### config.mk
export PLATFORM = ihp-sg13g2
export DESIGN_NAME = pipeline_ctrl
export DESIGN_NICKNAME = d
export VERILOG_FILES = /design/src/rtl/pipeline_ctrl.sv
export SDC_FILE = /design/constraint.sdc
export NUM_CORES = 1
export LEC_CHECK = 0
export BUFFER_PORTS_ARGS = -buffer_cell sg13g2_buf_2
export CAP_MARGIN = 20
export CORE_ASPECT_RATIO = 0.5
export CORE_MARGIN = 30
export CORE_UTILIZATION = 55
export DETAILED_ROUTE_END_ITERATION = 7
export PLACE_DENSITY = 0.94
export SLEW_MARGIN = 15
export SYNTH_ARGS = -nofsm -noshare
export SYNTH_HDL_FRONTEND = slang
export SYNTH_SLANG_ARGS = --single-unit
### constraint.sdc
create_clock -name clk -period 2.45 [get_ports clk]
set_input_delay 0.3675 -clock clk [delete_from_list [all_inputs] [get_ports clk]]
set_output_delay 0.3675 -clock clk [all_outputs]
set_load 0.005 [all_outputs]
### src/rtl/pipeline_ctrl.sv
// -----------------------------------------------------------------------------
// pipeline_ctrl
//
// Hazard and sequencing controller for the five-stage core. Drives the level
// hold/flush controls of the IF/ID, ID/EX, EX/MEM and MEM/WB pipeline
// registers plus the PC hold/redirect. Resolves load-use hazards (one bubble),
// taken-branch squashes with an optional fetch-refill window, and data-memory
// wait states. Two wrapping performance counters track stalled and flushed
// cycles.
//
// Parameters
//   REFILL_CYCLES  extra cycles IF/ID stays flushed after a redirect (0 = none)
//   CNT_W          width of the performance counters
//
// Ports
//   clk, rst_n                 clock, asynchronous active-low reset
//   id_rs1, id_rs2             source registers of the instruction in ID
//   id_use_rs1, id_use_rs2     the ID instruction actually reads rs1 / rs2
//   ex_is_load, ex_rd          EX instruction is a load / its destination
//   ex_branch_taken            EX resolved a taken branch or jump
//   mem_req, mem_ack           data-memory access in MEM / completion strobe
//   *_hold                     register keeps its value at the next edge
//   *_flush                    register loads a NOP at the next edge
//   pc_redirect                PC loads the branch target at the next edge
//   stall_count, flush_count   performance counters
// -----------------------------------------------------------------------------
module pipeline_ctrl #(
  parameter int REFILL_CYCLES = 0,
  parameter int CNT_W         = 32
) (
  input  logic             clk,
  input  logic             rst_n,
  input  logic [4:0]       id_rs1,
  input  logic [4:0]       id_rs2,
  input  logic             id_use_rs1,
  input  logic             id_use_rs2,
  input  logic             ex_is_load,
  input  logic [4:0]       ex_rd,
  input  logic             ex_branch_taken,
  input  logic             mem_req,
  input  logic             mem_ack,
  output logic             pc_hold,
  output logic             ifid_hold,
  output logic             idex_hold,
  output logic             exmem_hold,
  output logic             ifid_flush,
  output logic             idex_flush,
  output logic             exmem_flush,
  output logic             memwb_flush,
  output logic             pc_redirect,
  output logic [CNT_W-1:0] stall_count,
  output logic [CNT_W-1:0] flush_count
);

  localparam int RW = (REFILL_CYCLES > 0) ? $clog2(REFILL_CYCLES + 1) : 1;

  typedef enum logic [1:0] {
    RUN      = 2'd0,
    REFILL   = 2'd1,
    MEM_WAIT = 2'd2
  } state_t;

  state_t          state, state_nxt;
  state_t          ret, ret_nxt;
  state_t          eff;
  logic [RW-1:0]   rcnt, rcnt_nxt;
  logic            mstall;
  logic            load_use;

  assign mstall = mem_req & ~mem_ack;

  // In the ack cycle of MEM_WAIT the controller behaves exactly as the state
  // it interrupted, so every rule below is evaluated against this view.
  assign eff = (state == MEM_WAIT) ? ret : state;

  // x0 is hard-wired zero, so a load targeting it can never feed a consumer.
  assign load_use = ex_is_load && (ex_rd != 5'd0) &&
                    ((id_use_rs1 && (id_rs1 == ex_rd)) ||
                     (id_use_rs2 && (id_rs2 == ex_rd)));

  // NOTE: every signal driven here gets a default first; a path that skipped
  // an assignment would otherwise infer a latch.
  always_comb begin
    pc_hold     = 1'b0;
    ifid_hold   = 1'b0;
    idex_hold   = 1'b0;
    exmem_hold  = 1'b0;
    ifid_flush  = 1'b0;
    idex_flush  = 1'b0;
    exmem_flush = 1'b0;
    memwb_flush = 1'b0;
    pc_redirect = 1'b0;
    state_nxt   = state;
    ret_nxt     = ret;
    rcnt_nxt    = rcnt;

    if (!rst_n) begin
      // Keep NOPs flowing into every stage while the core is held in reset.
      ifid_flush  = 1'b1;
      idex_flush  = 1'b1;
      exmem_flush = 1'b1;
      memwb_flush = 1'b1;
    end else if (mstall) begin
      // Freeze everything up to MEM; WB receives bubbles until the ack.
      pc_hold     = 1'b1;
      ifid_hold   = 1'b1;
      idex_hold   = 1'b1;
      exmem_hold  = 1'b1;
      memwb_flush = 1'b1;
      state_nxt   = MEM_WAIT;
      if (state != MEM_WAIT) ret_nxt = state;
    end else begin
      ret_nxt = RUN;
      if (ex_branch_taken) begin
        pc_redirect = 1'b1;
        ifid_flush  = 1'b1;
        idex_flush  = 1'b1;
        if (REFILL_CYCLES > 0) begin
          state_nxt = REFILL;
          rcnt_nxt  = RW'(REFILL_CYCLES);
        end else begin
          state_nxt = RUN;
        end
      end else if (eff == REFILL) begin
        // ID holds a squashed fetch, so no load-use check here.
        ifid_flush = 1'b1;
        rcnt_nxt   = rcnt - RW'(1);
        state_nxt  = (rcnt == RW'(1)) ? RUN : REFILL;
      end else begin
        state_nxt = RUN;
        if (load_use) begin
          pc_hold    = 1'b1;
          ifid_hold  = 1'b1;
          idex_flush = 1'b1;
        end
      end
    end
  end

  // NOTE: sequential state uses non-blocking assignments so every register
  // samples the pre-edge values regardless of statement order.
  always_ff @(posedge clk or negedge rst_n) begin
    if (!rst_n) begin
      state <= RUN;
      ret   <= RUN;
      rcnt  <= '0;
    end else begin
      state <= state_nxt;
      ret   <= ret_nxt;
      rcnt  <= rcnt_nxt;
    end
  end

  always_ff @(posedge clk or negedge rst_n) begin
    if (!rst_n) begin
      stall_count <= '0;
      flush_count <= '0;
    end else begin
      if (pc_hold)                 stall_count <= stall_count + CNT_W'(1);
      if (ifid_flush | idex_flush) flush_count <= flush_count + CNT_W'(1);
    end
  end

endmodule

==> run summary, run 1 <==
clock buffer depth - 2
number of global-route vias before repair - 2667
Static Leakage - 251.5 nW
Die Y - 134.5 um
yosys warns - 1
initial antenna violation count - 0
Yosys reg bits - 69
Post-Layout Cell Count - 437
cell with the most instances on the worst path - buf_2
Critical Path End Type - output port
htree depth - 4
Reg clk slew, reported paths - 30 ps
Post-Place Cells - 409
Well Taps - 0
count of port buffers added during placement - 95
gp weighted congestion - 0.5306
WL per Instance - 28.80 um
RSZ-0062 raised after global routing - no
fraction of layout cells with a size suffix above 1 - 26.32%
Max Slew Vio Count - 0
maxcap violations - 0
Crit. Startpoint - rst_n
largest net degree at the start of global routing - 17
Core ar. - 10690 um^2
CP max-delay cell - o21ai_1
Bufs and invs on worst path - 3
layout net count - 451
CTS Hold Bufs - 0
total CTS buffers - 17
critical path class - input port to output port
Cell Area, Synth - 6113 um^2
chip width - 209.1 um
Post-CTS Resized - 0
FMAX - 0.5149 GHz
Worst VDD drop - 2.680 mV
GR Util All Layers - 5.997%
Slew @ Worst Pin - 383.2 ps
Critical R2R Launch - state[0]
clock period minus worst slack - 1942 ps
Netlist cell types - 25
IO Pins - 96
Slew HR - 84.72%
DR vias - 2598
first-pass iteration count of the detailed router - 4
Metal4 Wirelength - 249 um
final setup vio count - 0
# rows - 19
pwr dens - 431.1 nW/um^2
Area growth, synth to finish - 26.83%
crit path DAT - 1570 ps
max-fanout violation count - 1
fin crit share - 79.26%
Worst Path Required - 2080 ps
Metal2 wire length - 7803 um
drt drc - 0
Metal3 wire len - 4533 um
via/cell ratio - 5.945
syn nets - 328
failing checks - max-fanout violations
post-CTS setup buffers - 0
Sink Count - 69
Die ar. - 28130 um^2
Fin. Hold Viols - 0
Post-DP HPWL - 9867 um
critical path's top delay family - compound AO/OA/AOI/OAI gates
final antenna-violating net count - 0
total gr overflow - 0
CP max FO - 8
total negative setup slack - 0 ps
Root Buffer - buf_8
Worst-Skew Late Latency - 290 ps
status - finished with violations
min-delay worst type - register to register
Hold Path Origin - stall_count[31]
Layout Skew - 8.313 ps
Initial Util - 57.20%
Startpoint Class - input port
first-pass GRT wire length - 19120 um
DRT Wirelength - 12590 um
CTS tree - done
sequential-to-total area share from yosys stat - 55.30%
syn_area_per_cell - 20.04 um^2
Mapped Cells - 305
CP peak stage delay - 350 ps
# diodes - 0
worst-path cell chain - buf_2, buf_2, nand2b_1, a221oi_1, nand2_1, o21ai_1, buf_2
layout filler cell count - 440
drt first-iter violations - 126
## logic make-up after synthesis
group,count (synthesis),synth area share [%]
buf+inv,21,3.977
compound gates,13,2.077
xor+xnor,75,17.81
flops,69,55.30
simple gates,127,20.84
## cells in the mapped netlist
master | number | area [um^2]
or3_1 | 1 | 12.70
nand2_1 | 20 | 145.2
nand3b_1 | 3 | 38.10
a221oi_1 | 1 | 14.52
o21ai_1 | 8 | 72.58
xor2_1 | 12 | 174.2
nand4_1 | 25 | 272.2
buf_8 | 4 | 94.35
and4_1 | 8 | 116.1
and2_1 | 22 | 199.6
and3_2 | 1 | 12.70
buf_1 | 2 | 14.52
dfrbpq_1 | 69 | 3380
nand2b_1 | 4 | 36.29
and3_1 | 13 | 165.1
nor2_1 | 1 | 7.258
buf_4 | 3 | 43.55
nor2b_1 | 4 | 36.29
inv_1 | 5 | 27.22
a21oi_1 | 2 | 18.14
nor4_1 | 3 | 32.66
a22oi_1 | 2 | 21.70
buf_2 | 7 | 63.50
xnor2_1 | 63 | 914.5
nand3_1 | 22 | 199.6
## cell usage in the layout, fill, tap and decap left out
cell       n
nor4_1     3
a221oi_1   1
buf_2     97
dfrbpq_1  69
nor2b_1    4
nand3b_1   3
nor2_1     1
buf_1     23
and2_1    22
buf_8      1
nand2b_1   4
and3_2     1
nand3_1   22
a22oi_1    2
nand4_1   25
and3_1    13
and4_1     8
nand2_1   20
inv_1     16
xnor2_1   63
buf_16    16
xor2_1    12
a21oi_1    2
o21ai_1    8
or3_1      1
## layer usage
| metal | vias up | track usage (%) | part of all wire (%) |
|---|---|---|---|
| Metal2 | 1176 | 17.29 | 62 |
| Metal3 | 61 | 7.942 | 36 |
| Metal5 | - | 0 | 0 |
| Metal4 | 0 | 0 | 2.0 |
| Metal1 | 1361 | - | - |
## state kept, by name (all words and copies together), names as in the netlist
name / flops
flush_count: 32
stall_count: 32
ret: 2
state: 2
rcnt: 1
## path summary, 6_finish.rpt
path	depth (start not counted)	slack [ps]	endpoint
max	7	510	pc_hold
max in group asynchronous	5	1250	flush_count[17]
min in group asynchronous	1	300	flush_count[5]
min reg2reg	1	280	stall_count[31]
max reg2reg	8	650	stall_count[9]
min	1	280	stall_count[31]
## per-stage QoR
stage                     util (%)  cell area [um^2]  worst slack (ps)  hold WS, ps  power (W)
after floorplan                  -              6113             902.0        260.5   0.001836
after global placement       64.97              6944             503.4        269.1   0.001966
after detailed placement     64.97              6944             389.5        276.4   0.001975
after CTS                    72.55              7753             516.4        284.1   0.003366
after global routing         72.55              7753             409.5        295.3   0.003447
final                        72.55              7753             508.1        283.9   0.003342
## cell type report
| cell class | instances | area, um^2 | area share (%) |
|---|---|---|---|
| Multi-Input combinational cell | 215 | 2489 | 32.11 |
| Clock inverter | 11 | 59.88 | 0.7723 |
| Inverter | 5 | 27.22 | 0.3510 |
| Clock buffer | 17 | 749.3 | 9.665 |
| Sequential cell | 69 | 3380 | 43.60 |
| Timing Repair Buffer | 120 | 1047 | 13.50 |
## power breakdown
group / switching, W / internal (W)
registers: 0.0000639 / 0.00166
logic: 0.000112 / 0.000122
clock network: 0.000397 / 0.000989
Note: power is estimated with default switching activity, not from simulation.
==> run 2, diff against run 1 <==
CORE_UTILIZATION = 53   (was 55)
PLACE_DENSITY = 0.91   (was 0.94)
clock period = 1.81 ns   (was 2.45 ns; I/O delays follow)
==> run summary, run 2 (synthesis results as in run 1) <==
chip width - 211.9 um
status - finished with violations
Largest regs - flush_count (32), stall_count (32)
# rows - 20
FMAX - 0.5932 GHz
Well Taps - 0
WL per Instance - 28.34 um
CTS tree - done
Layout Skew - 6.943 ps
min-delay worst type - input port to register
gp weighted congestion - 0.5580
RSZ-0062 raised after global routing - no
most frequent cells in the layout - buf_2 (97), dfrbpq_1 (69), xnor2_1 (63)
fraction of layout cells with a size suffix above 1 - 26.36%
total CTS buffers - 17
failing checks - max-fanout violations
initial antenna violation count - 0
first-pass iteration count of the detailed router - 5
via/cell ratio - 5.916
Root Buffer - buf_8
Core ar. - 11430 um^2
Slew @ Worst Pin - 333.1 ps
most common cell after layout, fill and taps aside - buf_2
post-CTS setup buffers - 0
DRT Wirelength - 12470 um
# diodes - 0
pwr dens - 581.1 nW/um^2
GR Util All Layers - 5.825%
Die Y - 135.9 um
Fin. Hold Viols - 0
total negative setup slack - 0 ps
CP max FO - 8
Slew HR - 86.71%
layout filler cell count - 500
Post-DP HPWL - 9625 um
first-pass GRT wire length - 18730 um
DR vias - 2603
IO Pins - 96
Startpoint Class - input port
Post-CTS Resized - 0
Worst Path Required - 1540 ps
worst-path cell chain - buf_2, xor2_1, nor4_1, a22oi_1, o21ai_1, buf_8, buf_1, buf_2
Reg clk slew, reported paths - 30 ps
final antenna-violating net count - 0
Bufs and invs on worst path - 4
drt drc - 0
clock buffer depth - 2
critical path class - input port to output port
CP peak stage delay - 210 ps
Die ar. - 28800 um^2
Worst VDD drop - 3.522 mV
clock period minus worst slack - 1686 ps
layout net count - 454
CTS Hold Bufs - 0
cell with the most instances on the worst path - buf_2
Max Slew Vio Count - 0
crit path DAT - 1410 ps
largest net degree at the start of global routing - 17
Initial Util - 53.48%
max-fanout violation count - 1
count of port buffers added during placement - 95
total gr overflow - 0
htree depth - 4
drt first-iter violations - 145
Area growth, synth to finish - 27.46%
Worst-Skew Late Latency - 290 ps
fin crit share - 93.13%
WHS - 235.1 ps
Sink Count - 69
CP max-delay cell - a22oi_1
number of global-route vias before repair - 2648
critical path's top delay family - buffers and inverters
maxcap violations - 0
Static Leakage - 293.2 nW
Critical Path End Type - output port
final setup vio count - 0
[run 2: changes by cell type in the layout (fill, tap and decap cells not counted), sizes merged]
cell / delta
buf: +3
[run 2: path summary, 6_finish.rpt]
check                           startpoint               to  slack, ps  depth (start not counted)
max reg2reg                 flush_count[1]  flush_count[13]        170                          7
max                               ex_rd[1]          pc_hold        120                          8
min                                  rst_n         state[0]        240                          4
min reg2reg                stall_count[31]  stall_count[31]        270                          1
max in group asynchronous            rst_n  stall_count[26]        600                          5
min in group asynchronous            rst_n           ret[0]        380                          2
[run 2: metrics by stage]
step	setup slack, ps	area, um^2	instances	power, W	util (%)
floorplan	454.0	6113	305	0.002485	-
global placement	181.0	6982	412	0.002660	61.08
detailed placement	92.29	6982	412	0.002673	61.08
CTS	118.9	7791	440	0.004556	68.16
global route	42.01	7791	440	0.004654	68.16
finish	124.3	7791	440	0.004527	68.16
[run 2: where the power goes]
part / switching, W / internal [W]
logic: 0.000155 / 0.000168
clock network: 0.000532 / 0.00134
registers: 0.0000908 / 0.00224
[run 2: final cells by class]
type | instances | area [um^2] | share of cell area [%]
Clock buffer | 17 | 749.3 | 9.618
Clock inverter | 11 | 59.88 | 0.7685
Inverter | 5 | 27.22 | 0.3493
Multi-Input combinational cell | 215 | 2489 | 31.95
Sequential cell | 69 | 3380 | 43.39
Timing Repair Buffer | 123 | 1085 | 13.93
[run 2: routing by layer]
metal	share of wire [%]	vias to the layer above	GRT usage, %	wire length, um
Metal4	2.2	0	0.09455	278
Metal2	59	1174	16.26	7372
Metal5	0	-	0	0
Metal3	39	63	8.045	4820
Metal1	-	1366	-	-
[run 2: worst min-delay path: cells and delay by family]
kind | cells | cell delay (ps)
buf+inv | 2 | 140
simple gates | 1 | 40
compound gates | 1 | 40
==> run 3, diff against run 2 <==
ABC_AREA = 1   (was default)
GPL_ROUTABILITY_DRIVEN = 0   (was default)
SLEW_MARGIN = default   (was 15)
==> run summary, run 3 <==
status - finished with violations
failing checks - max-fanout violations, negative setup slack
drt first-iter violations - 349
# diodes - 0
GR Util All Layers - 7.084%
maxcap violations - 0
fin crit share - 110.6%
yosys warns - 1
chip width - 211.9 um
IO Pins - 96
most instantiated library cell after synthesis - dfrbpq_1
area of the multi-input gates - 2457 um^2
syn_area_per_cell - 16.93 um^2
Layout Skew - 7.029 ps
Largest regs - flush_count (32), stall_count (32)
Post-DP HPWL - 10450 um
Yosys reg bits - 69
Synth top area share - 55.31%
Pint - 0.003876 W
Slew @ Worst Pin - 243.4 ps
Metal3 Usage GRT - 8.875%
largest cells by area after synthesis - dfrbpq_1 (55%), xnor2_1 (10%), inv_1 (4.7%)
Gate power share - 10.6%
Core Util, Final - 76.10%
total gr overflow - 0
dpl cell area - 7327 um^2
main flop type after synthesis - dfrbpq_1
min-delay worst type - input port to register
max-fanout violation count - 1
most common cell after layout, fill and taps aside - buf_2
Well Taps - 0
WL per Instance - 27.34 um
share of power burned in registers - 50.2%
Fin. Hold Viols - 0
clock share of power - 39.3%
DR vias - 3277
initial antenna violation count - 0
htree depth - 4
Worst VDD drop - 4.533 mV
pwr dens - 553.8 nW/um^2
Worst Path Required - 1970 ps
Design Area, Final - 8698 um^2
Die ar. - 28800 um^2
layout filler cell count - 429
clock period minus worst slack - 2001 ps
Startpoint Class - register
first-pass GRT wire length - 22800 um
Sink Count - 69
switching share of power - 19.53%
Root Buffer - buf_8
via/cell ratio - 5.679
Sequential Area - 3384 um^2
Static Leakage - 255.2 nW
critical path class - register to register
GR Layer Usage Metal2 - 20.41%
largest net degree at the start of global routing - 17
drt drc - 0
# rows - 20
Reg clk slew, reported paths - 30 ps
sequential-to-total area share from yosys stat - 55.31%
clock buffer depth - 2
crit path DAT - 2160 ps
Critical Path End Type - register
final setup vio count - 19
Netlist cell types - 25
CP max FO - 4
Mapped Cells - 361
count of port buffers added during placement - 95
fraction of layout cells with a size suffix above 1 - 31.02%
final antenna-violating net count - 0
Die Y - 135.9 um
FMAX - 0.4998 GHz
Slew HR - 90.29%
CTS Hold Bufs - 0
number of global-route vias before repair - 3246
first-pass iteration count of the detailed router - 4
Switch Pwr - 0.0009410 W
Max Slew Vio Count - 0
most frequent cells in the layout - buf_2 (108), buf_1 (78), dfrbpq_1 (67)
DRT Wirelength - 15780 um
GR Util Metal4 - 0.6934%
gr busiest metal - Metal2
Worst-Skew Late Latency - 290 ps
area leader, netlist - dfrbpq_1
Initial Util - 53.46%
Area growth, synth to finish - 42.34%
layout net count - 591
commonest cells in the netlist - dfrbpq_1 (69), inv_1 (53), xnor2_1 (42)
Core ar. - 11430 um^2
total CTS buffers - 17
syn nets - 384
CTS tree - done
setup slack after layout - -191.0 ps
Cell Area, Synth - 6111 um^2
RSZ-0062 raised after global routing - yes
[run 3: cells by family after synthesis]
family | count (synthesis) | synth area share (%)
XOR/XNOR | 57 | 13.54
AND/OR/NAND/NOR | 144 | 20.87
buffers and inverters | 62 | 5.968
AO/OA/AOI/OAI | 29 | 4.305
flip-flops | 69 | 55.31
[run 3: layout make-up]
| class | instances | share of cell area, % |
|---|---|---|
| clock inverters | 11 | 0.6884 |
| flip-flops and latches | 69 | 38.90 |
| repair buffers | 192 | 19.65 |
| inverters | 58 | 3.901 |
| multi-input cells | 230 | 28.24 |
| clock buffers | 17 | 8.615 |
[run 3: path summary, 6_finish.rpt]
check,start,end,slack (ps),cells after the start
max,state[1],flush_count[27],-190,17
max reg2reg,state[1],flush_count[27],-190,17
min reg2reg,stall_count[31],stall_count[31],280,1
max in group asynchronous,rst_n,stall_count[21],410,6
min in group asynchronous,rst_n,flush_count[14],360,2
min,ex_branch_taken,state[0],260,4
[run 3: timing repair]
action                     in CTS  in global routing
pin swaps                       9                 16
gates resized for setup         4                 42
setup endpoints to repair       5                 38
setup buffers                  52                 17
[run 3: worst max-delay path, stage by stage (launching register included)]
cell and delay, ps:
dfrbpq_2 200, inv_2 40, nor2_2 70, nand3_1 130, o21ai_1 110, buf_1 110
buf_2 80, inv_2 30, a21oi_2 70, inv_2 40, nand2_2 40, nand4_1 130
nor3_2 120, nand4_1 170, nor3_2 200, buf_2 140, nand3_1 90, a21oi_1 90
[run 3: power by group through the flow]
stage	sequential [W]	combinational, W	clock, W
after detailed placement	0.00242	0.000462	0
final	0.00242	0.000509	0.00189
after CTS	0.00241	0.000501	0.00189
after floorplan	0.00240	0.000196	0
after global placement	0.00241	0.000445	0
after global routing	0.00244	0.000574	0.00198
[run 3: stage by stage]
stage	setup WS (ps)	setup TNS (ps)	instances	power, W	hold slack [ps]
final	-191.0	-1883	577	0.004817	256.2
after global routing	-332.5	-4839	577	0.004985	270.7
after CTS	-36.43	-95.70	580	0.004808	249.5
after detailed placement	-237.2	-1603	501	0.002878	269.2
after global placement	-125.2	-369.7	501	0.002858	267.5
after floorplan	-55.60	-108.6	361	0.002594	262.1
[run 3: per-layer routing]
layer	wire [um]	vias to the layer above
Metal5	0	-
Metal4	991	0
Metal3	5302	151
Metal2	9484	1496
Metal1	-	1630
